File: config.mk
export PLATFORM = asap7
export DESIGN_NAME = drum_packet_spi_tx
export DESIGN_NICKNAME = d
export VERILOG_FILES = /design/src/rtl/drum_pkg.sv /design/src/rtl/sync_edge_det.sv /design/src/rtl/drum_packet_spi_tx.sv
export SDC_FILE = /design/constraint.sdc
export NUM_CORES = 1
export LEC_CHECK = 0
export ABC_AREA = 1
export BUFFER_PORTS_ARGS = -buffer_cell BUFx2_ASAP7_75t_R
export CORE_MARGIN = 0.75
export CORE_UTILIZATION = 39
export CORNER = BC
export CTS_BUF_LIST = BUFx16f_ASAP7_75t_R
export CTS_CLUSTER_SIZE = 25
export DETAILED_ROUTE_END_ITERATION = 8
export PLACE_DENSITY_LB_ADDON = 0.08
export SYNTH_ARGS = -nofsm -noshare
export SYNTH_HDL_FRONTEND = slang
export SYNTH_SLANG_ARGS = --single-unit
File: constraint.sdc
# times in ps, capacitances in fF
create_clock -name clk -period 330 [get_ports clk]
set_input_delay 16.5 -clock clk [delete_from_list [all_inputs] [get_ports clk]]
set_output_delay 16.5 -clock clk [all_outputs]
set_load 1 [all_outputs]
File: src/rtl/drum_pkg.sv
// Shared constants and types for the drum packet SPI transmitter.
//
// Packet layout (byte 0 is shifted out first, MSB first):
//   bytes S1_OFF..S1_OFF+14 : sensor 1 record
//   bytes S2_OFF..S2_OFF+14 : sensor 2 record
//   byte  KICK_OFF          : {7'b0, kick_pending}
//   byte  CAL_OFF           : {7'b0, cal_pending}
package drum_pkg;

    localparam int PKT_BYTES    = 32;
    localparam int SENSOR_BYTES = 15;

    localparam int S1_OFF   = 0;
    localparam int S2_OFF   = 15;
    localparam int KICK_OFF = 30;
    localparam int CAL_OFF  = 31;

    typedef enum logic [1:0] {
        IDLE  = 2'd0,
        READY = 2'd1,
        ACK   = 2'd2
    } state_t;

endpackage

File: src/rtl/sync_edge_det.sv
// Two-flop synchronizer for an asynchronous input, followed by a
// single-cycle rise/fall pulse generator in the clk domain.
//
// Ports:
//   clk      : system clock
//   rst      : synchronous active-high reset (clears the whole chain)
//   async_in : asynchronous input
//   sync_out : synchronized level
//   rise     : one-cycle pulse on a synchronized 0->1 transition
//   fall     : one-cycle pulse on a synchronized 1->0 transition
module sync_edge_det (
    input  logic clk,
    input  logic rst,
    input  logic async_in,
    output logic sync_out,
    output logic rise,
    output logic fall
);

    logic meta_q, meta_d;
    logic sync_q, sync_d;
    logic prev_q, prev_d;

    always_comb begin
        meta_d = async_in;
        sync_d = meta_q;
        prev_d = sync_q;
    end

    always_ff @(posedge clk) begin
        if (rst) begin
            meta_q <= 1'b0;
            sync_q <= 1'b0;
            prev_q <= 1'b0;
        end else begin
            meta_q <= meta_d;
            sync_q <= sync_d;
            prev_q <= prev_d;
        end
    end

    assign sync_out = sync_q;
    assign rise     = sync_q & ~prev_q;
    assign fall     = ~sync_q & prev_q;

endmodule

File: src/rtl/drum_packet_spi_tx.sv
// Snapshots two sensor records plus button flags into a packet register and
// shifts it out to an MCU that clocks the data with its own SPI clock
// (mode 0: data changes after the falling edge, MCU samples on rising edge).
//
// Ports:
//   clk, rst      : system clock, synchronous active-high reset
//   s1_data       : sensor 1 record (15 bytes, byte 0 in the top bits)
//   s2_data       : sensor 2 record, same layout
//   sample_valid  : one-cycle pulse, sensor records valid
//   kick_press    : debounced kick button level
//   cal_press     : debounced calibrate button level
//   mcu_sck       : asynchronous MCU SPI clock
//   mcu_load      : asynchronous MCU acknowledge
//   mcu_sdo       : serial data to the MCU
//   mcu_done      : packet ready to be read
//   overrun_cnt   : saturating count of samples dropped while busy
module drum_packet_spi_tx
#(
    parameter int PKT_BYTES    = 32,
    parameter int SENSOR_BYTES = 15
)(
    input  logic                      clk,
    input  logic                      rst,
    input  logic [8*SENSOR_BYTES-1:0] s1_data,
    input  logic [8*SENSOR_BYTES-1:0] s2_data,
    input  logic                      sample_valid,
    input  logic                      kick_press,
    input  logic                      cal_press,
    input  logic                      mcu_sck,
    input  logic                      mcu_load,
    output logic                      mcu_sdo,
    output logic                      mcu_done,
    output logic [7:0]                overrun_cnt
);
    import drum_pkg::*;

    localparam int PKT_BITS = PKT_BYTES * 8;
    localparam int CNT_W    = $clog2(PKT_BITS + 1);
    localparam int IDX_W    = $clog2(PKT_BITS);
    localparam logic [CNT_W-1:0] CNT_END = CNT_W'(PKT_BITS);
    localparam logic [IDX_W-1:0] IDX_TOP = IDX_W'(PKT_BITS - 1);

    // MCU-side signal synchronization
    logic sck_level, sck_rise, sck_fall;
    logic load_level, load_rise, load_fall;

    sync_edge_det u_sck_sync (
        .clk      (clk),
        .rst      (rst),
        .async_in (mcu_sck),
        .sync_out (sck_level),
        .rise     (sck_rise),
        .fall     (sck_fall)
    );

    sync_edge_det u_load_sync (
        .clk      (clk),
        .rst      (rst),
        .async_in (mcu_load),
        .sync_out (load_level),
        .rise     (load_rise),
        .fall     (load_fall)
    );

    logic unused_sync;
    assign unused_sync = ^{sck_level, sck_rise, load_fall};

    // State
    state_t               state_q, state_d;
    logic [PKT_BITS-1:0]  snap_q, snap_d;
    logic [CNT_W-1:0]     cnt_q, cnt_d;
    logic                 sdo_q, sdo_d;
    logic                 done_q, done_d;
    logic [7:0]           ovr_q, ovr_d;
    logic                 kick_q, kick_d;
    logic                 cal_q, cal_d;

    // A press seen in the snapshot cycle itself still counts for this packet.
    logic kick_bit, cal_bit;
    assign kick_bit = kick_q | kick_press;
    assign cal_bit  = cal_q  | cal_press;

    // Candidate packet, byte 0 at the top so bit 0 of the stream is the MSB.
    logic [PKT_BITS-1:0] new_pkt;

    for (genvar gi = 0; gi < PKT_BYTES; gi++) begin : g_byte
        if (gi >= S1_OFF && gi < S1_OFF + SENSOR_BYTES) begin : g_s1
            assign new_pkt[PKT_BITS-1-8*gi -: 8] =
                s1_data[8*(SENSOR_BYTES-(gi-S1_OFF))-1 -: 8];
        end else if (gi >= S2_OFF && gi < S2_OFF + SENSOR_BYTES) begin : g_s2
            assign new_pkt[PKT_BITS-1-8*gi -: 8] =
                s2_data[8*(SENSOR_BYTES-(gi-S2_OFF))-1 -: 8];
        end else if (gi == KICK_OFF) begin : g_kick
            assign new_pkt[PKT_BITS-1-8*gi -: 8] = {7'b0, kick_bit};
        end else if (gi == CAL_OFF) begin : g_cal
            assign new_pkt[PKT_BITS-1-8*gi -: 8] = {7'b0, cal_bit};
        end else begin : g_pad
            assign new_pkt[PKT_BITS-1-8*gi -: 8] = 8'h00;
        end
    end

    logic [CNT_W-1:0] next_cnt;
    logic [IDX_W-1:0] tx_idx;
    logic             snapshot;

    always_comb begin
        state_d  = state_q;
        snap_d   = snap_q;
        cnt_d    = cnt_q;
        sdo_d    = sdo_q;
        ovr_d    = ovr_q;
        kick_d   = kick_q | kick_press;
        cal_d    = cal_q  | cal_press;
        snapshot = 1'b0;
        next_cnt = cnt_q + 1'b1;
        tx_idx   = IDX_TOP - next_cnt[IDX_W-1:0];

        case (state_q)
            IDLE: begin
                sdo_d = 1'b0;
                if (sample_valid) begin
                    snapshot = 1'b1;
                    snap_d   = new_pkt;
                    cnt_d    = '0;
                    sdo_d    = new_pkt[PKT_BITS-1];
                    state_d  = READY;
                end
            end
            READY: begin
                // An acknowledge ends the transfer wherever the MCU is.
                if (load_rise) begin
                    sdo_d   = 1'b0;
                    state_d = ACK;
                end else if (sck_fall && cnt_q < CNT_END) begin
                    cnt_d = next_cnt;
                    sdo_d = (next_cnt < CNT_END) ? snap_q[tx_idx] : 1'b0;
                end
            end
            ACK: begin
                sdo_d = 1'b0;
                if (!load_level) begin
                    state_d = IDLE;
                end
            end
            default: begin
                sdo_d   = 1'b0;
                state_d = IDLE;
            end
        endcase

        // Samples arriving while a packet is pending (including the
        // ACK->IDLE cycle) are dropped and counted.
        if (sample_valid && state_q != IDLE && ovr_q != 8'hFF) begin
            ovr_d = ovr_q + 8'd1;
        end

        if (snapshot) begin
            kick_d = kick_press;
            cal_d  = cal_press;
        end

        done_d = (state_d == READY);
    end

    always_ff @(posedge clk) begin
        if (rst) begin
            state_q <= IDLE;
            snap_q  <= '0;
            cnt_q   <= '0;
            sdo_q   <= 1'b0;
            done_q  <= 1'b0;
            ovr_q   <= 8'd0;
            kick_q  <= 1'b0;
            cal_q   <= 1'b0;
        end else begin
            state_q <= state_d;
            snap_q  <= snap_d;
            cnt_q   <= cnt_d;
            sdo_q   <= sdo_d;
            done_q  <= done_d;
            ovr_q   <= ovr_d;
            kick_q  <= kick_d;
            cal_q   <= cal_d;
        end
    end

    assign mcu_sdo     = sdo_q;
    assign mcu_done    = done_q;
    assign overrun_cnt = ovr_q;

endmodule

## Yosys cells after proc, flatten, opt, wreduce, memory -nomap -nowiden

Cells that the tools add are included.

| cells by class | value |
|---|---|
| equality and inequality tests | 8 |
| $lt $le $gt $ge | 3 |
| multiplexer cells | 19 |
| reduce and logical (&&, ||, !) cells | 8 |
| bitwise logic cells | 6 |
| add/subtract/negate cells | 3 |

Operators by type and width:

| operator | count |
|---|---|
| $mux W9 | 3 |
| $lt A9 B9 Y1 const B | 2 |
| $pmux W9 S2 | 1 |
| $add A9 B1 Y9 const B | 1 |
| $lt A8 B9 Y1 const B | 1 |
| $mux W1 | 9 |
| $add A8 B1 Y8 const B | 1 |
| $bmux W1 S8 | 1 |
| $ne A8 B8 Y1 const B | 1 |
| $sub A8 B8 Y8 const A | 1 |
| $mux W2 | 3 |
| $ne A2 B2 Y1 const B | 3 |
| $pmux W2 S3 | 1 |
| $eq A2 B1 Y1 const B | 2 |
| $reduce_and A4 Y1 | 1 |
| $reduce_bool A2 Y1 | 2 |
| $logic_and A1 B1 Y1 | 3 |
| $ne A3 B3 Y1 const B | 1 |
| $and A1 B1 Y1 | 2 |
| $eq A2 B2 Y1 const B | 1 |
| $logic_not A2 Y1 | 1 |
| $not A1 Y1 | 2 |
| $or A1 B1 Y1 | 2 |
| $pmux W1 S2 | 1 |
| $reduce_and A2 Y1 | 1 |

| storage, ports and cells | value |
|---|---|
| output and inout bits | 10 |
| bits in registers | 271 |
| logic and storage cells | 61 |

## Longest topological paths before layout

| depth | value |
|---|---|
| word-level depth | 8 |
| gate-level depth with buffers | 14 |
| depth with buffers taken out | 12 |

## Modules after synthesis

A second synthesis with hierarchy kept.

| second synthesis, totals | value |
|---|---|
| cell total of the unflattened synthesis | 1,537 |
| area, all modules | 198.565 sq um |

By module, submodules not included:

| module | area an instance (sq um) | cells an instance | seq. area each (sq um) | instances |
|---|---|---|---|---|
| drum_packet_spi_tx | 195.474 | 1,515 | 76.982 | 1 |
| sync_edge_det | 1.545 | 11 | 0.875 | 2 |

## Worst setup path before layout

No wires, ideal clock.

| timing path | value |
|---|---|
| kind | register to register |
| from | reg cnt_q[1] |
| to | reg sdo_q, in the netlist mcu_sdo |
| clock period less this slack | 240.5 ps |
| data required time | 314.6 ps |
| stages on the path, launching flop included | 13 |
| path slack | 89.5 ps |
| path buffers | 1 |
| arrival time | 225.2 ps |
| cells stage by stage | DFFHQNx1 -> BUFx4f -> NOR2x2 -> NAND2x2 -> XOR2x2 -> OAI21x1 -> NOR2x1 -> OAI21x1 -> AOI21x1 -> NOR3x1 -> NOR2x1 -> OAI21x1 -> AOI21x1 |

| between the ends | value |
|---|---|
| cells in the longest elaborated chain, start to end | 8 |
| elaborated cells between the ends (all ways) | 12 |

RTL lines:

| element | RTL line | RTL |
|---|---|---|
| start, declared | drum_packet_spi_tx.sv:71 | `logic [CNT_W-1:0] cnt_q, cnt_d;` |
| start signal, assigned | drum_packet_spi_tx.sv:178 | `cnt_q <= cnt_d;` |
| $add A9 B1 Y9 | drum_packet_spi_tx.sv:115 | `next_cnt = cnt_q + 1'b1;` |
| $sub A8 B8 Y8 | drum_packet_spi_tx.sv:116 | `tx_idx = IDX_TOP - next_cnt[IDX_W-1:0];` |
| $bmux W1 S8 | drum_packet_spi_tx.sv:136 | `sdo_d = (next_cnt < CNT_END) ? snap_q[tx_idx] : 1'b0;` |
| $mux W1 (not written as such) | drum_packet_spi_tx.sv:136 |  |
| $mux W1 | drum_packet_spi_tx.sv:136 |  |
| $mux W1 | drum_packet_spi_tx.sv:134 | `end else if (sck_fall && cnt_q < CNT_END) begin` |
| $mux W1 | drum_packet_spi_tx.sv:131 | `if (load_rise) begin` |
| $pmux W1 S2 | drum_packet_spi_tx.sv:118 | `case (state_q)` |
| end signal, assigned | drum_packet_spi_tx.sv:179 | `sdo_q <= sdo_d;` |
| end, declared | drum_packet_spi_tx.sv:72 | `logic sdo_q, sdo_d;` |

Parallel ways exist; a longest one is shown, timed or not. The select of a mux whose other input is x is not followed.
A chain may end at the register's enable or synchronous reset.

## Worst setup path in the final report

| timing path | value |
|---|---|
| from | reg cnt_q[0] |
| to | reg sdo_q, in the netlist mcu_sdo |

The elaborated chain is that of the path after synthesis.

==> reports/qor.yml <==
timing.final.crit_share: 0.8944
diodes: 0
tns_ps: 0
synthTopCellsByArea: "DFFHQNx1 41%, OA21x2 11%, NAND2x1 10%, OA211x2 9.3%, OAI21x1 4.9%"
intPower_mw: 2.327
dieArea_um2: 566.1
r2r-start: "cnt_q[0]$_SDFFE_PP0P_"
drive_gt1_frac: 0.5871
setup-violations-final: 0
p_leak_nw: 165.7
wirelength_um: 5636
cpMaxStageDelayCell: "DFFHQNx2"
grt_pass1_vias: 14810
rsz0062_at_grt: "false"
cts_buffers: 16
clock_latency_ps: 56
synth_area_per_cell_um2: 0.1308
path_buf_inv: 3
synth_nets: 1729
hold_viol: 0
ff2ff_path_depth: 13
synth_cells: 1482
crit_type: "reg2reg"
grt_usage: 0.1147
cp_max_fo: 33
grt_remaining_overflow: 0
max_slew_margin: 0.3525
grt_max_degree: 93
core_um2: 492.6
io_buffers: 256
wire_per_inst_um: 2.280
slew_violations: 0
r2r_end: "mcu_sdo$_SDFFE_PP0P_"
total_switching_power_uw: 873.9
synthToLayoutAreaGrowth_pct: 36.78
grt_pass1_wl_um: 8113
fin_area_um2: 265.1
yosys_warnings: 1
power.share.combinational: 0.237
synth_top_area_frac: 0.4062
p_per_area_nw_per_um2: 12080
placed_area_um2: 212.9
ant_nets: 0
cts_tree: "done"
syn-cell-area_um2: 193.8
crit_chain: "BUFx6f -> OAI21x1 -> INVx1 -> BUFx3 -> NAND2x1 -> AOI21x1 -> NOR3x1 -> OAI21x1 -> AOI21x1 -> NOR3x1 -> NOR2x1 -> OAI21x1 -> AOI21x1"
crit_required_ps: 378
final_nets: 2545
layout_min_cycle_time_ps: 295.1
whs_endpoint: "snap_q[8]$_SDFFE_PP0P_"
hp-start: "kick_press"
ys_seq_area_frac: 0.4062
start_util: 0.3935
power.share.switching: 0.2730
path_clk_slew_ps: 15
r2r_slack_ps: 35
drc: 0
cts_max_level: 1
clockBufferDepth: 3
fmaxAchievable_mhz: 3388
multi_input_area_um2: 100.6
fp-row-count: 82
vias: 16780
clockRootBuffer: "BUFx16f"
irDropWorstVdd_mv: 4.932
synth-seq-cells: 270
fin_worst_skew_ps: 5.917
seq_area_um2: 78.75
dp_hpwl_um: 3729
worstHoldPathCells: 5
drv_cap: 0
cts.sinks: 270
io_pins: 257
synthDistinctLibCells: 27
first_pass_iters: 4
nFillCells: 2740
hold_path.class: "in2reg"
gp_congestion: 0.5661
cp_top_family: "compound AO/OA/AOI/OAI gates"
status: "completed"
crit_path_end_kind: "register"
pwr-share-clk: 0.313
yosys.area.top_type: "DFFHQNx1"
p_seq_frac: 0.450
die_h_um: 23.79
startpoint_type: "register"
detail_route.vias_per_cell: 6.788
slowest_delay_ps: 48
post_cts_resized: 0
crit_arrival_ps: 344
die_x_um: 23.79
tightestPinTransition_ps: 207.2
drt_iter0_drc: 296
cells in the mapped netlist (all sizes together):
cell    number
AND2        27
AND3        14
AO21        23
AO22         4
AO32         3
AOI21       42
AOI211       6
AOI22       34
BUF        121
DFFHQN     270
INV        127
NAND2      229
NOR2       107
NOR3         8
OA21       207
OA211      154
OA22         1
OAI21       82
OAI22       14
OR5          2
XOR2         7
kinds of logic after synthesis:
group / after synthesis / share of synthesized area
AO/OA/AOI/OAI: 570 / 0.3335
buffers and inverters: 248 / 0.07530
XOR/XNOR: 7 / 0.005793
flip-flops: 270 / 0.4062
AND/OR/NAND/NOR: 387 / 0.1792
worst register-to-register path: cells and delay by family, from the launching register on:
kind            cells  stage delay (ps)
compound gates      6              111
buf+inv             3               69
flops               1               48
simple gates        4               59
worst max path at each step:
stage	slack, ps	startpoint	end	cells after the start
CTS	44	cnt_q[1]$_SDFFE_PP0P_	mcu_sdo$_SDFFE_PP0P_	14
finish	35	cnt_q[0]$_SDFFE_PP0P_	mcu_sdo$_SDFFE_PP0P_	13
global placement	41	cnt_q[1]$_SDFFE_PP0P_	mcu_sdo$_SDFFE_PP0P_	14
floorplan	89	cnt_q[1]$_SDFFE_PP0P_	mcu_sdo$_SDFFE_PP0P_	12
global route	28	cnt_q[1]$_SDFFE_PP0P_	mcu_sdo$_SDFFE_PP0P_	14
detailed placement	39	cnt_q[1]$_SDFFE_PP0P_	mcu_sdo$_SDFFE_PP0P_	14
cells in the final DEF, fill, tap and decap left out:
cell | Yosys | layout
INVx1 | 123 | 122
DFFHQNx1 | 270 | 269
NOR2x2 | 2 | 2
XOR2x2 | 7 | 7
OA211x2 | 154 | 154
OAI22x1 | 14 | 14
AOI211x1 | 6 | 6
BUFx24 | 0 | 1
AND3x2 | 0 | 1
AOI21x1 | 42 | 42
BUFx3 | 3 | 24
OR5x1 | 2 | 2
NAND2x2 | 2 | 3
NOR3x1 | 8 | 8
BUFx16f | 0 | 19
AO21x1 | 23 | 23
AND2x2 | 27 | 27
AND3x1 | 14 | 13
AO22x1 | 4 | 4
OA21x2 | 207 | 207
NAND2x1 | 227 | 226
OA22x2 | 1 | 1
INVx5 | 0 | 1
BUFx2 | 116 | 881
NOR2x1 | 105 | 105
INVx2 | 4 | 9
DFFHQNx2 | 0 | 1
BUFx6f | 1 | 13
INVx3 | 0 | 4
AOI22x1 | 34 | 34
AO32x1 | 3 | 3
OAI21x1 | 82 | 82
flip-flops by register name (all words and copies together) (netlist names):
register,flops
cal_q,1
u_sck_sync.sync_out,1
mcu_sdo,1
u_load_sync.prev_q,1
u_sck_sync.prev_q,1
overrun_cnt,8
u_sck_sync.meta_q,1
snap_q,242
state_q,2
u_load_sync.sync_out,1
u_load_sync.meta_q,1
cnt_q,9
kick_q,1
power groups by stage:
stage	registers, mW	clock network [mW]	logic, mW
6_report	1.44	1.00	0.759
5_1_grt	1.44	1.04	0.792
4_1_cts	1.44	1.01	0.689
3_5_place_dp	1.48	0	0.572
3_3_place_gp	1.48	0	0.573
2_1_floorplan	1.46	0	0.455
final cells by class:
type	instances	area share
Multi-Input combinational cell	964	0.3793
Sequential cell	270	0.2971
Timing Repair Buffer	919	0.2590
Clock buffer	19	0.02299
Inverter	127	0.02150
Tap cell	164	0.01804
Clock inverter	9	0.002090
per-layer routing:
metal,up-vias,wire (um),GRT usage,part of all wire
M3,797,2715,0.2326,0.48
M2,9155,2401,0.2851,0.43
M5,0,153,0.01688,0.027
M4,173,366,0.02200,0.065
M1,6655,-,-,-
M6,0,0,0,0
M7,-,0,0,0
repair_timing:
item | 4_1_cts | 5_1_grt
hold endpoints to repair | 255 | 131
hold buffers | 372 | 253
setup buffers | 0 | 0
stage by stage:
| stage | power [mW] | hold slack, ps | cells | util | setup WS, ps |
|---|---|---|---|---|---|
| 6_report | 3.201 | 0.7633 | 2472 | 0.5382 | 34.86 |
| 5_1_grt | 3.279 | 0.1097 | 2472 | 0.5382 | 27.93 |
| 4_1_cts | 3.143 | -25.66 | 2219 | 0.5007 | 44.50 |
| 3_5_place_dp | 2.050 | 30.74 | 1819 | 0.4322 | 39.23 |
| 3_3_place_gp | 2.053 | 30.80 | 1819 | 0.4322 | 41.13 |
| 2_1_floorplan | 1.920 | 18.65 | 1482 | - | 89.46 |
No activity file was read; power rests on OpenSTA's default activity.
